Note: the PDK is modified. The flow below ran on IHP SG13G2 with a modified .lib file, in which the cells' delays, pin capacitances and power were randomly rescaled. The results are therefore not those of the original IHP SG13G2. The other PDK files (.lef, .gds, wire RC) are unchanged.

`src/rtl/bus_share_arbiter.sv`:
```
// Round-robin bus share: one requester owns the bus per burst, beats land in a
// single-entry output register tagged with the owner index.
//
// state  | meaning
// IDLE   | no owner; pick next valid requester starting at rr_ptr
// LOCKED | owner holds the bus until its last beat is accepted
module bus_share_arbiter #(
    parameter int BUS_SIZE  = 16,
    parameter int IDX_COUNT = 16,
    parameter int IDX_SIZE  = 4
) (
    input  logic                          clk,
    input  logic                          rst_n,
    input  logic [IDX_COUNT-1:0]          req_valid,
    input  logic [IDX_COUNT-1:0]          req_last,
    input  logic [BUS_SIZE*IDX_COUNT-1:0] req_data,
    output logic [IDX_COUNT-1:0]          req_ready,
    output logic                          out_valid,
    output logic                          out_last,
    output logic [BUS_SIZE-1:0]           out_data,
    output logic [IDX_SIZE-1:0]           out_index,
    input  logic                          out_ready,
    output logic                          busy
);

    typedef enum logic {
        IDLE   = 1'b0,
        LOCKED = 1'b1
    } state_t;

    localparam logic [IDX_SIZE-1:0] LAST_IDX = IDX_SIZE'(IDX_COUNT - 1);

    state_t              state, state_nxt;
    logic [IDX_SIZE-1:0] rr_ptr, rr_ptr_nxt;
    logic [IDX_SIZE-1:0] owner, owner_nxt;
    logic [IDX_SIZE-1:0] pick, cand;
    logic                pick_found;
    logic                owner_valid, owner_last, accept;
    logic [BUS_SIZE-1:0] owner_data;

    // Wraps at IDX_COUNT-1 explicitly so non-power-of-two counts behave.
    function automatic logic [IDX_SIZE-1:0] wrap_inc(input logic [IDX_SIZE-1:0] v);
        return (v == LAST_IDX) ? '0 : v + 1'b1;
    endfunction

    always_comb begin
        pick       = '0;
        pick_found = 1'b0;
        cand       = rr_ptr;
        for (int i = 0; i < IDX_COUNT; i++) begin
            if (!pick_found && req_valid[cand]) begin
                pick       = cand;
                pick_found = 1'b1;
            end
            cand = wrap_inc(cand);
        end
    end

    assign owner_valid = req_valid[owner];
    assign owner_last  = req_last[owner];
    assign owner_data  = req_data[owner*BUS_SIZE +: BUS_SIZE];
    assign accept      = (state == LOCKED) && owner_valid && (!out_valid || out_ready);

    always_comb begin
        state_nxt  = state;
        owner_nxt  = owner;
        rr_ptr_nxt = rr_ptr;
        req_ready  = '0;
        case (state)
            IDLE: begin
                if (pick_found) begin
                    owner_nxt = pick;
                    state_nxt = LOCKED;
                end
            end
            LOCKED: begin
                req_ready[owner] = !out_valid || out_ready;
                if (accept && owner_last) begin
                    state_nxt  = IDLE;
                    rr_ptr_nxt = wrap_inc(owner);
                end
            end
            default: state_nxt = IDLE;
        endcase
    end

    always_ff @(posedge clk or negedge rst_n) begin
        if (!rst_n) begin
            state  <= IDLE;
            rr_ptr <= '0;
            owner  <= '0;
        end else begin
            state  <= state_nxt;
            rr_ptr <= rr_ptr_nxt;
            owner  <= owner_nxt;
        end
    end

    // An accept in the same cycle as a drain simply overwrites the register.
    always_ff @(posedge clk or negedge rst_n) begin
        if (!rst_n) begin
            out_valid <= 1'b0;
            out_last  <= 1'b0;
            out_data  <= '0;
            out_index <= '0;
        end else if (accept) begin
            out_valid <= 1'b1;
            out_last  <= owner_last;
            out_data  <= owner_data;
            out_index <= owner;
        end else if (out_valid && out_ready) begin
            out_valid <= 1'b0;
        end
    end

    assign busy = (state == LOCKED) || out_valid;

endmodule

```
`config.mk`:
```
export PLATFORM = ihp-sg13g2
export DESIGN_NAME = bus_share_arbiter
export DESIGN_NICKNAME = d
export VERILOG_FILES = /design/src/rtl/bus_share_arbiter.sv
export SDC_FILE = /design/constraint.sdc
export NUM_CORES = 1
export LEC_CHECK = 0
export BUFFER_PORTS_ARGS = -buffer_cell sg13g2_buf_2
export CAP_MARGIN = 20
export CORE_MARGIN = 22
export CORE_UTILIZATION = 35
export CTS_BUF_LIST = sg13g2_buf_16
export DETAILED_ROUTE_END_ITERATION = 6
export HOLD_SLACK_MARGIN = 0.15
export LIB_FILES = /design/modified/sg13g2_stdcell_typ_1p20V_25C.lib
export PLACE_DENSITY_LB_ADDON = 0.2
export SYNTH_ARGS = -nofsm -noshare
export SYNTH_HDL_FRONTEND = slang
export SYNTH_SLANG_ARGS = --single-unit
```
`constraint.sdc`:
```
create_clock -name clk -period 2 [get_ports clk]
set_input_delay 0.2 -clock clk [delete_from_list [all_inputs] [get_ports clk]]
set_output_delay 0.2 -clock clk [all_outputs]
set_load 0.03 [all_outputs]
```
`ihp-sg13g2_excerpts/config.mk`:
```
# Some lines of ihp-sg13g2/config.mk
# The design's config.mk overrides what is set with ?=.
export DONT_USE_CELLS += \
sg13g2_lgcp_1 \
sg13g2_sighold \
sg13g2_slgcp_1 \
sg13g2_dfrbp_2
export MIN_ROUTING_LAYER    ?= Metal2
export MAX_ROUTING_LAYER    ?= Metal5
```
`ihp-sg13g2_excerpts/tech.lef`:
```
# Some lines of ihp-sg13g2/lef/sg13g2_tech.lef
LAYER Metal2
  TYPE ROUTING ;
  DIRECTION VERTICAL ;
  PITCH 0.48 ;
  WIDTH 0.20 ;
END Metal2
LAYER Metal3
  TYPE ROUTING ;
  DIRECTION HORIZONTAL ;
  PITCH 0.42 ;
  WIDTH 0.20 ;
END Metal3
LAYER Metal4
  TYPE ROUTING ;
  DIRECTION VERTICAL ;
  PITCH 0.48 ;
  WIDTH 0.20 ;
END Metal4
LAYER Metal5
  TYPE ROUTING ;
  DIRECTION HORIZONTAL ;
  PITCH 0.42 ;
  WIDTH 0.20 ;
END Metal5
# Some lines of ihp-sg13g2/lef/sg13g2_stdcell.lef
SITE CoreSite
  CLASS CORE ;
  SIZE 0.48 BY 3.78 ;
END CoreSite
```
`ihp-sg13g2_excerpts/setRC.tcl`:
```
# Some lines of ihp-sg13g2/setRC.tcl
# Resistance in kohm and capacitance in pF, per um of wire. Final timing uses extracted values instead.
set_layer_rc -layer Metal2 -resistance 2.53519E-03 -capacitance 1.69121E-04
set_layer_rc -layer Metal3 -resistance 1.54329E-03 -capacitance 1.82832E-04
set_layer_rc -layer Metal4 -resistance 6.31424E-04 -capacitance 1.66454E-04
set_layer_rc -layer Metal5 -resistance 6.84051E-04 -capacitance 8.57431E-05
set_wire_rc -signal -resistance 2.07259E-03 -capacitance 1.73072E-04
set_wire_rc -clock -resistance 2.48603E-03 -capacitance 1.44812E-04
```
`ihp-sg13g2_excerpts/modified/cells.lib`:
```
/* Modified .lib (not the original IHP SG13G2 values) */
/* Excerpt of the modified library that the flow read. It holds, for a selection of cell families,
   the type with the most total area after synthesis of the first run. It also covers part of the
   worst setup path after layout of the first run. Delay tables are given for some arcs of that
   path, cut to the rows and columns near its slews and loads. Of an arc's conditions, only those
   that set its delay on the path are kept. Further tables are examples, with their first few index
   points only. Other cells, attributes and tables are omitted. */
/* /design/modified/sg13g2_stdcell_typ_1p20V_25C.lib (modified) */
library (sg13g2_stdcell_typ_1p20V_25C) {
  delay_model : table_lookup;
  capacitive_load_unit (1,pf);
  leakage_power_unit : "1pW";
  time_unit : "1ns";
  voltage_unit : "1V";
  input_threshold_pct_fall : 50;
  input_threshold_pct_rise : 50;
  nom_voltage : 1.2;
  output_threshold_pct_fall : 50;
  output_threshold_pct_rise : 50;
  slew_lower_threshold_pct_fall : 20;
  slew_lower_threshold_pct_rise : 20;
  slew_upper_threshold_pct_fall : 80;
  slew_upper_threshold_pct_rise : 80;
  power_lut_template (POWER_7x7ds1) {
    variable_1 : input_transition_time;
    variable_2 : total_output_net_capacitance;
  }
  lu_table_template (TIMING_DELAY_7x7ds1) {
    variable_1 : input_net_transition;
    variable_2 : total_output_net_capacitance;
  }
  power_lut_template (passive_POWER_7x1ds1) {
    variable_1 : input_transition_time;
  }
  cell (sg13g2_a221oi_1) {
    area : 14.5152;
    pin (Y) {
      direction : "output";
      function : "!((A1*A2)+(B1*B2)+C1)";
      timing () {
        related_pin : "A2";
        timing_sense : negative_unate;
        timing_type : combinational;
        when : "(A1 * B1 * !B2 * !C1)";
        cell_rise (TIMING_DELAY_7x7ds1) {
          index_1 ("0.0186, 0.0966");
          index_2 ("0.001, 0.0234");
          values ( \
            "0.0877795, 0.235526", \
            "0.110177, 0.258854" \
          );
        }
      }
    }
    pin (A1) {
      direction : "input";
      capacitance : 0.00302588;
    }
    pin (A2) {
      direction : "input";
      capacitance : 0.00306252;
    }
    pin (B1) {
      direction : "input";
      capacitance : 0.00298302;
    }
    pin (B2) {
      direction : "input";
      capacitance : 0.003081;
    }
    pin (C1) {
      direction : "input";
      capacitance : 0.00291302;
    }
  }
  cell (sg13g2_a22oi_1) {
    area : 10.8486;
    cell_leakage_power : 91.6509;
    pin (Y) {
      direction : "output";
      function : "!((A1*A2)+(B1*B2))";
    }
    pin (A1) {
      direction : "input";
      capacitance : 0.00316568;
    }
    pin (A2) {
      direction : "input";
      capacitance : 0.0031576;
    }
    pin (B1) {
      direction : "input";
      capacitance : 0.00309863;
    }
    pin (B2) {
      direction : "input";
      capacitance : 0.0030757;
    }
  }
  cell (sg13g2_and2_1) {
    area : 9.072;
    cell_leakage_power : 99.0792;
    pin (X) {
      direction : "output";
      function : "(A*B)";
      timing () {
        related_pin : "A";
        timing_sense : positive_unate;
        timing_type : combinational;
        cell_rise (TIMING_DELAY_7x7ds1) {
          index_1 ("0.0186, 0.0966, 0.174");
          index_2 ("0.001, 0.0234, 0.039");
          values ( \
            "0.0596677, 0.121574, 0.160907", \
            "0.0886385, 0.151421, 0.190685", \
            "0.10765, 0.171176, 0.210643" \
          );
        }
      }
    }
    pin (A) {
      direction : "input";
      capacitance : 0.0021866;
    }
    pin (B) {
      direction : "input";
      capacitance : 0.00218106;
    }
  }
  cell (sg13g2_buf_1) {
    area : 7.2576;
    cell_leakage_power : 75.0156;
    pin (X) {
      direction : "output";
      function : "A";
      internal_power () {
        related_pin : "A";
        rise_power (POWER_7x7ds1) {
          index_1 ("0.0186, 0.0966, 0.174");
          index_2 ("0.001, 0.0234");
          values ( \
            "0.005943, 0.0063694", \
            "0.00566077, 0.00601027", \
            "0.00570028, 0.00595667" \
          );
        }
      }
    }
    pin (A) {
      direction : "input";
      capacitance : 0.00205968;
    }
  }
  cell (sg13g2_buf_4) {
    area : 14.5152;
    pin (X) {
      direction : "output";
      function : "A";
      timing () {
        related_pin : "A";
        timing_sense : positive_unate;
        timing_type : combinational;
        cell_rise (TIMING_DELAY_7x7ds1) {
          index_1 ("0.0186, 0.0966, 0.174");
          index_2 ("0.001, 0.0936, 0.156");
          values ( \
            "0.0573988, 0.118642, 0.1543", \
            "0.0911752, 0.153377, 0.188849", \
            "0.115076, 0.179281, 0.214616" \
          );
        }
      }
    }
    pin (A) {
      direction : "input";
      capacitance : 0.00336896;
    }
  }
  cell (sg13g2_dfrbpq_1) {
    area : 48.9888;
    cell_leakage_power : 398.202;
    pin (Q) {
      direction : "output";
      function : "IQ";
      timing () {
        related_pin : "CLK";
        timing_sense : non_unate;
        timing_type : rising_edge;
        cell_rise (TIMING_DELAY_7x7ds1) {
          index_1 ("0.0186, 0.0966");
          index_2 ("0.039, 0.0648, 0.108");
          values ( \
            "0.177464, 0.225617, 0.30571", \
            "0.2031, 0.251013, 0.331159" \
          );
        }
      }
    }
    pin (CLK) {
      direction : "input";
      capacitance : 0.00274198;
      internal_power () {
        rise_power (passive_POWER_7x1ds1) {
          index_1 ("0.0186, 0.0966");
          values ( \
            "0.0117096, 0.0113001" \
          );
        }
      }
    }
    pin (D) {
      direction : "input";
      capacitance : 0.00140542;
    }
    pin (RESET_B) {
      direction : "input";
      capacitance : 0.00503579;
    }
    ff (IQ,IQN) {
      clear : "RESET_B'";
      clocked_on : "CLK";
      next_state : "D";
    }
  }
  cell (sg13g2_inv_1) {
    area : 5.4432;
    cell_leakage_power : 42.2121;
    pin (Y) {
      direction : "output";
      function : "!(A)";
      timing () {
        related_pin : "A";
        timing_sense : negative_unate;
        timing_type : combinational;
        cell_rise (TIMING_DELAY_7x7ds1) {
          index_1 ("0.0186, 0.0966");
          index_2 ("0.001, 0.0234");
          values ( \
            "0.0234438, 0.0967825", \
            "0.0454101, 0.145212" \
          );
        }
      }
    }
    pin (A) {
      direction : "input";
      capacitance : 0.00240866;
    }
  }
  cell (sg13g2_mux2_1) {
    area : 18.144;
    pin (X) {
      direction : "output";
      function : "(!S*A0)+(S*A1)";
      timing () {
        related_pin : "A1";
        timing_sense : positive_unate;
        timing_type : combinational;
        cell_fall (TIMING_DELAY_7x7ds1) {
          index_1 ("0.0186, 0.0966");
          index_2 ("0.001, 0.0234");
          values ( \
            "0.0805046, 0.142567", \
            "0.1068, 0.169683" \
          );
        }
      }
    }
    pin (A0) {
      direction : "input";
      capacitance : 0.00214102;
    }
    pin (A1) {
      direction : "input";
      capacitance : 0.00222115;
    }
    pin (S) {
      direction : "input";
      capacitance : 0.00388874;
    }
  }
  cell (sg13g2_mux4_1) {
    area : 38.1024;
    cell_leakage_power : 246.437;
    pin (X) {
      direction : "output";
      function : "(A0*(!S0*!S1))+(A1*(S0*!S1))+(A2*(!S0*S1))+(A3*(S0*S1))";
      internal_power () {
        related_pin : "S1";
        rise_power (POWER_7x7ds1) {
          index_1 ("0.0186, 0.0966, 0.174");
          index_2 ("0.001, 0.0234");
          values ( \
            "0.00736211, 0.00765831", \
            "0.00765257, 0.00801135", \
            "0.0079218, 0.00819316" \
          );
        }
      }
    }
    pin (A0) {
      direction : "input";
      capacitance : 0.00214245;
    }
    pin (A1) {
      direction : "input";
      capacitance : 0.002125;
    }
    pin (A2) {
      direction : "input";
      capacitance : 0.00214141;
    }
    pin (A3) {
      direction : "input";
      capacitance : 0.00218896;
    }
    pin (S0) {
      direction : "input";
      capacitance : 0.00635156;
    }
    pin (S1) {
      direction : "input";
      capacitance : 0.0038639;
    }
  }
  cell (sg13g2_nand2_1) {
    area : 7.2576;
    cell_leakage_power : 63.3716;
    pin (Y) {
      direction : "output";
      function : "!(A*B)";
      timing () {
        related_pin : "A";
        timing_sense : negative_unate;
        timing_type : combinational;
        cell_rise (TIMING_DELAY_7x7ds1) {
          index_1 ("0.0186, 0.0966");
          index_2 ("0.001, 0.0234");
          values ( \
            "0.0186288, 0.0712254", \
            "0.0358386, 0.106201" \
          );
        }
      }
    }
    pin (A) {
      direction : "input";
      capacitance : 0.0026262;
    }
    pin (B) {
      direction : "input";
      capacitance : 0.00271009;
    }
  }
  cell (sg13g2_nor2_1) {
    area : 7.2576;
    cell_leakage_power : 80.4358;
    pin (Y) {
      direction : "output";
      function : "!(A+B)";
      timing () {
        related_pin : "A";
        timing_sense : negative_unate;
        timing_type : combinational;
        cell_rise (TIMING_DELAY_7x7ds1) {
          index_1 ("0.0186, 0.0966");
          index_2 ("0.001, 0.0234, 0.039");
          values ( \
            "0.0390115, 0.160813, 0.244307", \
            "0.0610179, 0.189757, 0.273533" \
          );
        }
      }
    }
    pin (A) {
      direction : "input";
      capacitance : 0.00291905;
    }
    pin (B) {
      direction : "input";
      capacitance : 0.0028023;
    }
  }
  cell (sg13g2_o21ai_1) {
    area : 9.072;
    cell_leakage_power : 124.107;
    pin (Y) {
      direction : "output";
      function : "!((A1+A2)*B1)";
      timing () {
        related_pin : "A1";
        timing_sense : negative_unate;
        timing_type : combinational;
        cell_rise (TIMING_DELAY_7x7ds1) {
          index_1 ("0.0186, 0.0966");
          index_2 ("0.001, 0.0234");
          values ( \
            "0.0494627, 0.165484", \
            "0.0705577, 0.189464" \
          );
        }
      }
    }
    pin (A1) {
      direction : "input";
      capacitance : 0.00330412;
    }
    pin (A2) {
      direction : "input";
      capacitance : 0.00327379;
    }
    pin (B1) {
      direction : "input";
      capacitance : 0.00314544;
    }
  }
  cell (sg13g2_or2_1) {
    area : 9.072;
    pin (X) {
      direction : "output";
      function : "(A+B)";
      timing () {
        related_pin : "A";
        timing_sense : positive_unate;
        timing_type : combinational;
        cell_rise (TIMING_DELAY_7x7ds1) {
          index_1 ("0.0186, 0.0966, 0.174");
          index_2 ("0.001, 0.0234, 0.039");
          values ( \
            "0.0580577, 0.126011, 0.170747", \
            "0.0963363, 0.164829, 0.209619", \
            "0.121022, 0.19041, 0.235158" \
          );
        }
      }
    }
    pin (A) {
      direction : "input";
      capacitance : 0.00271563;
    }
    pin (B) {
      direction : "input";
      capacitance : 0.00252683;
    }
  }
  cell (sg13g2_or4_1) {
    area : 14.5152;
    cell_leakage_power : 68.26;
    pin (X) {
      direction : "output";
      function : "(A+B+C+D)";
    }
    pin (A) {
      direction : "input";
      capacitance : 0.00284664;
    }
    pin (B) {
      direction : "input";
      capacitance : 0.00274687;
    }
    pin (C) {
      direction : "input";
      capacitance : 0.00271083;
    }
    pin (D) {
      direction : "input";
      capacitance : 0.00262052;
    }
  }
  cell (sg13g2_xnor2_1) {
    area : 14.5152;
    cell_leakage_power : 188.924;
    pin (Y) {
      direction : "output";
      function : "!(A^B)";
      timing () {
        related_pin : "A";
        timing_sense : non_unate;
        timing_type : combinational;
        cell_rise (TIMING_DELAY_7x7ds1) {
          index_1 ("0.0186, 0.0966");
          index_2 ("0.001, 0.0234");
          values ( \
            "0.0511323, 0.17523", \
            "0.0770215, 0.205468" \
          );
        }
      }
    }
    pin (A) {
      direction : "input";
      capacitance : 0.004385;
    }
    pin (B) {
      direction : "input";
      capacitance : 0.00396888;
    }
  }
}
```
# results with the modified .lib
# --- Use of the excerpt's cells after synthesis of the first run ---
synth_cell_usage:
  columns: ["cell", "count", "area_um2"]
  rows:
  - ["mux4_1", 110, 4191.3]
  - ["dfrbpq_1", 31, 1518.7]
  - ["mux2_1", 41, 743.9]
  - ["buf_1", 66, 479.0]
  - ["a22oi_1", 31, 336.3]
  - ["o21ai_1", 34, 308.4]
  - ["a221oi_1", 20, 290.3]
  - ["nor2_1", 39, 283.0]
  - ["and2_1", 25, 226.8]
  - ["nand2_1", 27, 196.0]
  - ["xnor2_1", 8, 116.1]
  - ["or4_1", 6, 87.1]
  - ["or2_1", 9, 81.6]
  - ["inv_1", 14, 76.2]
  - ["buf_4", 5, 72.6]
  - ["types not in the excerpt (20)", 155, 1721.9]
  - ["all cells", 621, 10729.2]

# --- Slew, load and delay along the final worst setup path of the first run ---
# Loads are pin plus wire capacitance. Wire resistance can move a delay away from a plain table lookup.
layout_launch:
  path_kind: "reg2reg"
  launch_clk_at_ns: 0.1193
layout_arcs:
  columns: ["cell", "arc", "edges", "wire_delay_in_ns", "input_slew_ns", "load_pF", "cell_delay_ns"]
  rows:
  - ["dfrbpq_1", "CLK to Q", "rise to rise", 0.0000, 0.0157, 0.0494, 0.1946]
  - ["buf_4", "A to X", "rise to rise", 0.0017, 0.1369, 0.0218, 0.1177]
  - ["buf_1", "A to X", "rise to rise", 0.0002, 0.0344, 0.0229, 0.0977]
  - ["or2_1", "A to X", "rise to rise", 0.0002, 0.0810, 0.0287, 0.1722]
  - ["o21ai_1", "A2 to Y", "rise to fall", 0.0003, 0.1263, 0.0097, 0.0823]
  - ["a221oi_1", "A2 to Y", "fall to rise", 0.0000, 0.0577, 0.0125, 0.1753]
  - ["o21ai_1", "A1 to Y", "rise to fall", 0.0002, 0.1602, 0.0198, 0.1348]
  - ["buf_1", "A to X", "fall to fall", 0.0004, 0.1059, 0.0296, 0.1284]
  - ["or4_1", "B to X", "fall to fall", 0.0002, 0.0794, 0.0168, 0.2713]
  - ["o21ai_1", "A1 to Y", "fall to rise", 0.0003, 0.0906, 0.0100, 0.1163]
  - ["or2_1", "B to X", "rise to rise", 0.0002, 0.0990, 0.0057, 0.1039]
  - ["o21ai_1", "A2 to Y", "rise to fall", 0.0000, 0.0369, 0.0030, 0.0394]
  - ["mux2_1", "A1 to X", "fall to fall", 0.0000, 0.0300, 0.0055, 0.0969]
  - ["a22oi_1", "B1 to Y", "fall to rise", 0.0001, 0.0343, 0.0026, 0.0538]
layout_capture:
  arrival_ns: 1.9077
  required_time_ns: 2.0383
  setup_slack_ns: 0.1306

# results with the modified .lib
==> results of run 1 <==
==> worst max-delay path: cells and delay by family (launching register included) <==
kind / cells / cell delay (ps)
mux: 1 / 100
flops: 1 / 190
compound gates: 6 / 600
simple gates: 3 / 540
buf+inv: 3 / 350
==> metal layers <==
layer   wire [um]  track usage, %  up-vias
Metal1          -               -     3297
Metal2      21300            27.2     3425
Metal3      20600            19.9      270
Metal4       1920           0.686        0
Metal5          0               0        -
==> sequential cells by signal (all words and copies together) (netlist names) <==
register	count
owner	4
out_index	4
state	1
out_data	16
out_valid	1
out_last	1
rr_ptr	4
==> stage by stage <==
step	instances	power, mW	worst slack, ps	hold WS [ps]
after global placement	966	9.45	142	187
final	978	10.4	131	188
after floorplan	621	7.61	455	235
after CTS	976	10.3	127	191
after detailed placement	966	9.39	133	188
after global routing	978	10.9	3.47	195
==> cells by family after synthesis <==
| kind of cell | after synthesis |
|---|---|
| muxes | 151 |
| and+or+nand+nor | 205 |
| buffers and inverters | 106 |
| xor gates and xnor gates | 8 |
| DFF | 31 |
| AOI/OAI and AO/OA | 120 |
==> timing repair <==
| item | 4_1_cts | 5_1_grt |
|---|---|---|
| setup buffers | 0 | 2 |
| hold buffers | 0 | 0 |
| endpoints found under the setup margin | 0 | 3 |
==> placed cells by master, fill, tap and decap left out, types with 15 or more instances in the layout <==
cell      Yosys  layout
nor2b_1      18      18
nor2_1       39      39
nor3_1       18      18
a22oi_1      31      31
and2_1       25      25
nand2_1      27      27
nand3_1      19      19
mux2_1       41      41
dfrbpq_1     31      31
mux4_1      110     110
inv_1        14      15
buf_1        66     102
buf_2        11     334
a221oi_1     20      20
a21oi_1      23      23
o21ai_1      34      34
==> power breakdown <==
group / switching [mW] / internal [mW]
clock: 0.210 / 0.680
sequential: 0.197 / 1.39
combinational: 3.76 / 4.14
==> final cells by class <==
cell class                 instances  area, sq um  share of cell area [%]
clock buffer                       9          408                    2.90
clock inverter                     1         5.44                  0.0387
inverter                          16         94.3                   0.671
multi-input combinational        484         8260                    58.7
sequential                        31         1520                    10.8
timing repair buffer             437         3780                    26.9
==> final timing paths <==
path,slack (ps),startpoint,to
worst max register to register,130,rr_ptr[0]$_DFFE_PN0P_,owner[1]$_DFFE_PN0P_
min in group asynchronous,240,rst_n,out_data[11]$_DFFE_PN0P_
worst min-delay path,190,out_index[2]$_DFFE_PN0P_,out_index[2]$_DFFE_PN0P_
worst max-delay path,130,rr_ptr[0]$_DFFE_PN0P_,owner[1]$_DFFE_PN0P_
worst min register to register,190,out_index[2]$_DFFE_PN0P_,out_index[2]$_DFFE_PN0P_
max in group asynchronous,1310,rst_n,owner[3]$_DFFE_PN0P_
==> impl_metrics.json, run 1 <==
{
  "outcome": "completed",
  "post_cts_resized": 0,
  "initial_utilization_pct": 35.3,
  "cts.htree.levels": 3,
  "clockBufferDepth": 2,
  "die_h_um": 219,
  "synth.avg_cell_area_sq_um": 17.3,
  "p_leak_nw": 689,
  "critPathArrivalTime_ps": 1910,
  "clkSinkCount": 31,
  "finalCritPeriodShare_pct": 93.5,
  "slew_headroom_pct": 86.8,
  "grt.total_usage_pct": 11.7,
  "hold_violations": 0,
  "synth_top_area_share_pct": 39.1,
  "drtPass1Iterations": 4,
  "io_pins": 330,
  "crit_fanout": 7,
  "synthToLayoutAreaGrowth_pct": 31.1,
  "setup-tns-final_ps": 0,
  "cp-start-kind": "flop",
  "cts_tree": "done",
  "synthTopCellsByCount": "mux4_1 (110), buf_1 (66), mux2_1 (41), nor2_1 (39), o21ai_1 (34)",
  "setup_viol": 0,
  "netlist-cell-type-count": 35,
  "vias": 6992,
  "wirelength_um": 43800,
  "muxShareOfSynthArea_pct": 46.0,
  "cp_slowest_cell": "or4_1",
  "synth.most_common_cell": "mux4_1",
  "dpl_cell_area_sq_um": 13600,
  "grt_pass1_vias": 7425,
  "max_freq_mhz": 535,
  "antenna_found_initial": 0,
  "worst-setup-path-type": "flop to flop",
  "grt_start_max_net_pins": 9,
  "yosysWarnings": 1,
  "postRouteAntennaNets": 0,
  "n_antenna_cell": 0,
  "synth-simple-area-share_pct": 17.8,
  "min_path_cells": 2,
  "synth_comb_area_leader": "multiplexers",
  "synth_top_area_cell": "mux4_1",
  "synth_fp_nets": 912,
  "powerDensity_nw_per_um2": 738,
  "taps": 0,
  "period_needed_ps": 1870,
  "fin_area_sq_um": 14100,
  "final_core_util_pct": 46.3,
  "finClkSkew_ps": 1.47,
  "hpwl_um": 38700,
  "drtIter0Drc": 553,
  "r2r_cells": 13,
  "n_fill_cell": 1837,
  "viasPerCell": 7.15,
  "max-vdd-ir-drop_mv": 12.8,
  "numPortBuffers": 329,
  "rsz0062_at_grt": "false",
  "synth-compound-area-share_pct": 12.1,
  "worstPathRequired_ps": 2040,
  "rows": 46,
  "worstMarginPinSlew_ps": 331,
  "synth-xor-area-share_pct": 1.08,
  "cts_made_buffers": 9,
  "die_x_um": 219,
  "hp-class": "flop to flop",
  "synth_cells": 621,
  "synthTopCellsByArea": "mux4_1 (39%), dfrbpq_1 (14%), mux2_1 (6.9%)",
  "drc_errors": 0,
  "clk_latency_ps": 120,
  "cts_root_buffer": "buf_16",
  "worst_setup_path_end_kind": "flop",
  "crit_top_cell": "o21ai_1",
  "path_clk_slew_ps": 20,
  "slowest_delay_ps": 270,
  "grt-ovfl-total": 0,
  "synth_flop_cell": "dfrbpq_1",
  "fin_nets": 1270,
  "ys_seq_area_share_pct": 14.2,
  "core_sq_um": 30400,
  "grt_pass1_wl_um": 61300,
  "fanout_violations": 0,
  "final_max_slew_viol_count": 0,
  "drive_gt1_share_pct": 35.8,
  "cap_violations": 0,
  "worstPathCellList": "buf_4 -> buf_1 -> or2_1 -> o21ai_1 -> a221oi_1 -> o21ai_1 -> buf_1 -> or4_1 -> o21ai_1 -> or2_1 -> o21ai_1 -> mux2_1 -> a22oi_1",
  "wl_per_cell_um": 44.8,
  "synth_area_sq_um": 10700,
  "ys_ff_latch": 31,
  "die_area_sq_um": 48000,
  "place.gp.congestion": 0.735
}
Note: power is estimated with default switching activity, not from simulation.
==> run 2, diff against run 1 <==
==> constraint.sdc (replaced) <==
create_clock -name clk -period 2 [get_ports clk]
set_input_delay 0.2 -clock clk [delete_from_list [all_inputs] [get_ports clk]]
set_output_delay 0.2 -clock clk [all_outputs]
set_load 0.05 [all_outputs]
# results with the modified .lib
==> run 2 against run 1 <==
Clock skew is 1.0 ps higher. Non-clock buffer count is 10 lower. First-iteration DRC count is 19% lower. Routed wire length is 0.21% lower. Via count is 1.1% higher. Critical path type unchanged. Largest power group unchanged.
==> impl_metrics.json, run 2 (synthesis gave the netlist of run 1 again) <==
{
  "numPortBuffers": 329,
  "worst-setup-path-type": "flop to flop",
  "layout_setup_ws_ps": 136,
  "rsz0062_at_grt": "false",
  "powerDensity_nw_per_um2": 751,
  "cts.htree.levels": 3,
  "drtPass1Iterations": 4,
  "crit_path_start": "rr_ptr[0]$_DFFE_PN0P_",
  "grt_start_max_net_pins": 9,
  "cts_root_buffer": "buf_16",
  "largest_register_ffs": 16,
  "viasPerCell": 7.30,
  "io_pins": 330,
  "hpwl_um": 38600,
  "initial_utilization_pct": 35.3,
  "drive_gt1_share_pct": 36.5,
  "regMostFlops": "out_data",
  "finClkSkew_ps": 2.47,
  "wl_per_cell_um": 45.2,
  "worstPathRequired_ps": 2040,
  "drc_errors": 0,
  "hp-class": "flop to flop",
  "setup-tns-final_ps": 0,
  "vias": 7071,
  "cap_violations": 0,
  "post-place-ws_ps": 135,
  "taps": 0,
  "postRouteAntennaNets": 0,
  "finalCritPeriodShare_pct": 93.2,
  "seqPwrFrac_pct": 15.1,
  "max_freq_mhz": 536,
  "fanout_violations": 0,
  "outcome": "completed",
  "post_cts_resized": 0,
  "final_common_cell": "buf_2",
  "cts_made_buffers": 9,
  "wirelength_um": 43700,
  "clockPowerShare_pct": 8.5,
  "die_h_um": 219,
  "worst_setup_path_end_kind": "flop",
  "cp-start-kind": "flop",
  "critPathArrivalTime_ps": 1900,
  "switching_share_pct": 41.1,
  "clockBufferDepth": 2,
  "setup_viol": 0,
  "max-vdd-ir-drop_mv": 10.0,
  "hold_violations": 0,
  "reg2reg_from": "rr_ptr[0]$_DFFE_PN0P_",
  "grt_pass1_vias": 7431,
  "grt_pass1_wl_um": 61200,
  "p_leak_nw": 693,
  "p_sw_mw": 4.33,
  "slew_headroom_pct": 84.5,
  "n_antenna_cell": 0,
  "final_max_slew_viol_count": 0,
  "fin_nets": 1260,
  "cts_tree": "done",
  "clkSinkCount": 31,
  "power_frac_comb_pct": 76.4,
  "grt.total_usage_pct": 11.7,
  "synthToLayoutAreaGrowth_pct": 30.6,
  "crit_fanout": 8,
  "rows": 46,
  "antenna_found_initial": 0,
  "drtIter0Drc": 446,
  "die_x_um": 219,
  "place.gp.congestion": 0.739,
  "period_needed_ps": 1860,
  "worstMarginPinSlew_ps": 387,
  "mostFrequentLayoutCells": "buf_2 (337), mux4_1 (110), buf_1 (89)",
  "grt-ovfl-total": 0,
  "intPower_mw": 6.20,
  "cts_hold_buf": 0,
  "dpl.cell_count": 957,
  "clk_latency_ps": 120,
  "hold_start": "out_index[2]$_DFFE_PN0P_",
  "die_area_sq_um": 48000,
  "core_sq_um": 30400,
  "fin_cells": 968,
  "path_clk_slew_ps": 20
}
## run 2: cell count changes in the layout (fill, tap and decap cells not counted)
cell	delta
buf_1	-13
buf_2	+3
buf_8	+1
buf_4	-1
## run 2: final timing paths
| check | to | slack (ps) | depth (start not counted) |
|---|---|---|---|
| worst max-delay path | owner[1]$_DFFE_PN0P_ | 140 | 13 |
| worst min register to register | out_index[2]$_DFFE_PN0P_ | 190 | 2 |
| min in group asynchronous | out_data[11]$_DFFE_PN0P_ | 230 | 1 |
| worst max register to register | owner[1]$_DFFE_PN0P_ | 140 | 13 |
| max in group asynchronous | out_data[14]$_DFFE_PN0P_ | 1330 | 4 |
| worst min-delay path | out_index[2]$_DFFE_PN0P_ | 190 | 2 |
## run 2: through the flow
stage | util (%) | area [sq um] | total power, mW | hold slack (ps)
final | 46.1 | 14000 | 10.5 | 187
after detailed placement | 44.7 | 13600 | 9.53 | 187
after global placement | 44.7 | 13600 | 9.58 | 185
after floorplan | - | 10700 | 7.81 | 251
after CTS | 46.1 | 14000 | 10.5 | 191
after global routing | 46.1 | 14000 | 11.1 | 201
## run 2: routing by layer
| metal | global-route usage [%] | vias up | wire length [um] |
|---|---|---|---|
| Metal1 | - | 3265 | - |
| Metal5 | 0 | - | 10 |
| Metal2 | 27.7 | 3543 | 21400 |
| Metal3 | 19.6 | 260 | 20500 |
| Metal4 | 0.445 | 3 | 1800 |
## run 2: critical path: stages (launching register included)
cell	delay (ps)
dfrbpq_1	190
buf_2	160
buf_2	130
mux4_1	230
a22oi_1	80
and2_1	100
o21ai_1	80
buf_1	130
or4_1	260
o21ai_1	120
or2_1	100
o21ai_1	40
mux2_1	100
a22oi_1	60
## run 2: timing repair
action                                  in CTS  in global routing
setup buffers                                0                  1
endpoints found under the setup margin       0                  2
endpoints found under the hold margin        0                  0
## run 2: final cells by class
class / count / area (sq um)
Fill cell: 1828 / 16400
Multi-Input combinational cell: 484 / 8260
Timing Repair Buffer: 427 / 3730
Sequential cell: 31 / 1520
Clock buffer: 9 / 408
Inverter: 16 / 94.3
Clock inverter: 1 / 5.44
## run 2: power by group through the flow
| stage | sequential, mW | combinational, mW | clock, mW |
|---|---|---|---|
| CTS | 1.60 | 7.94 | 0.909 |
| finish | 1.59 | 8.04 | 0.898 |
| detailed placement | 1.60 | 7.93 | 0 |
| global placement | 1.60 | 7.98 | 0 |
| floorplan | 1.83 | 5.99 | 0 |
| global route | 1.63 | 8.53 | 0.937 |
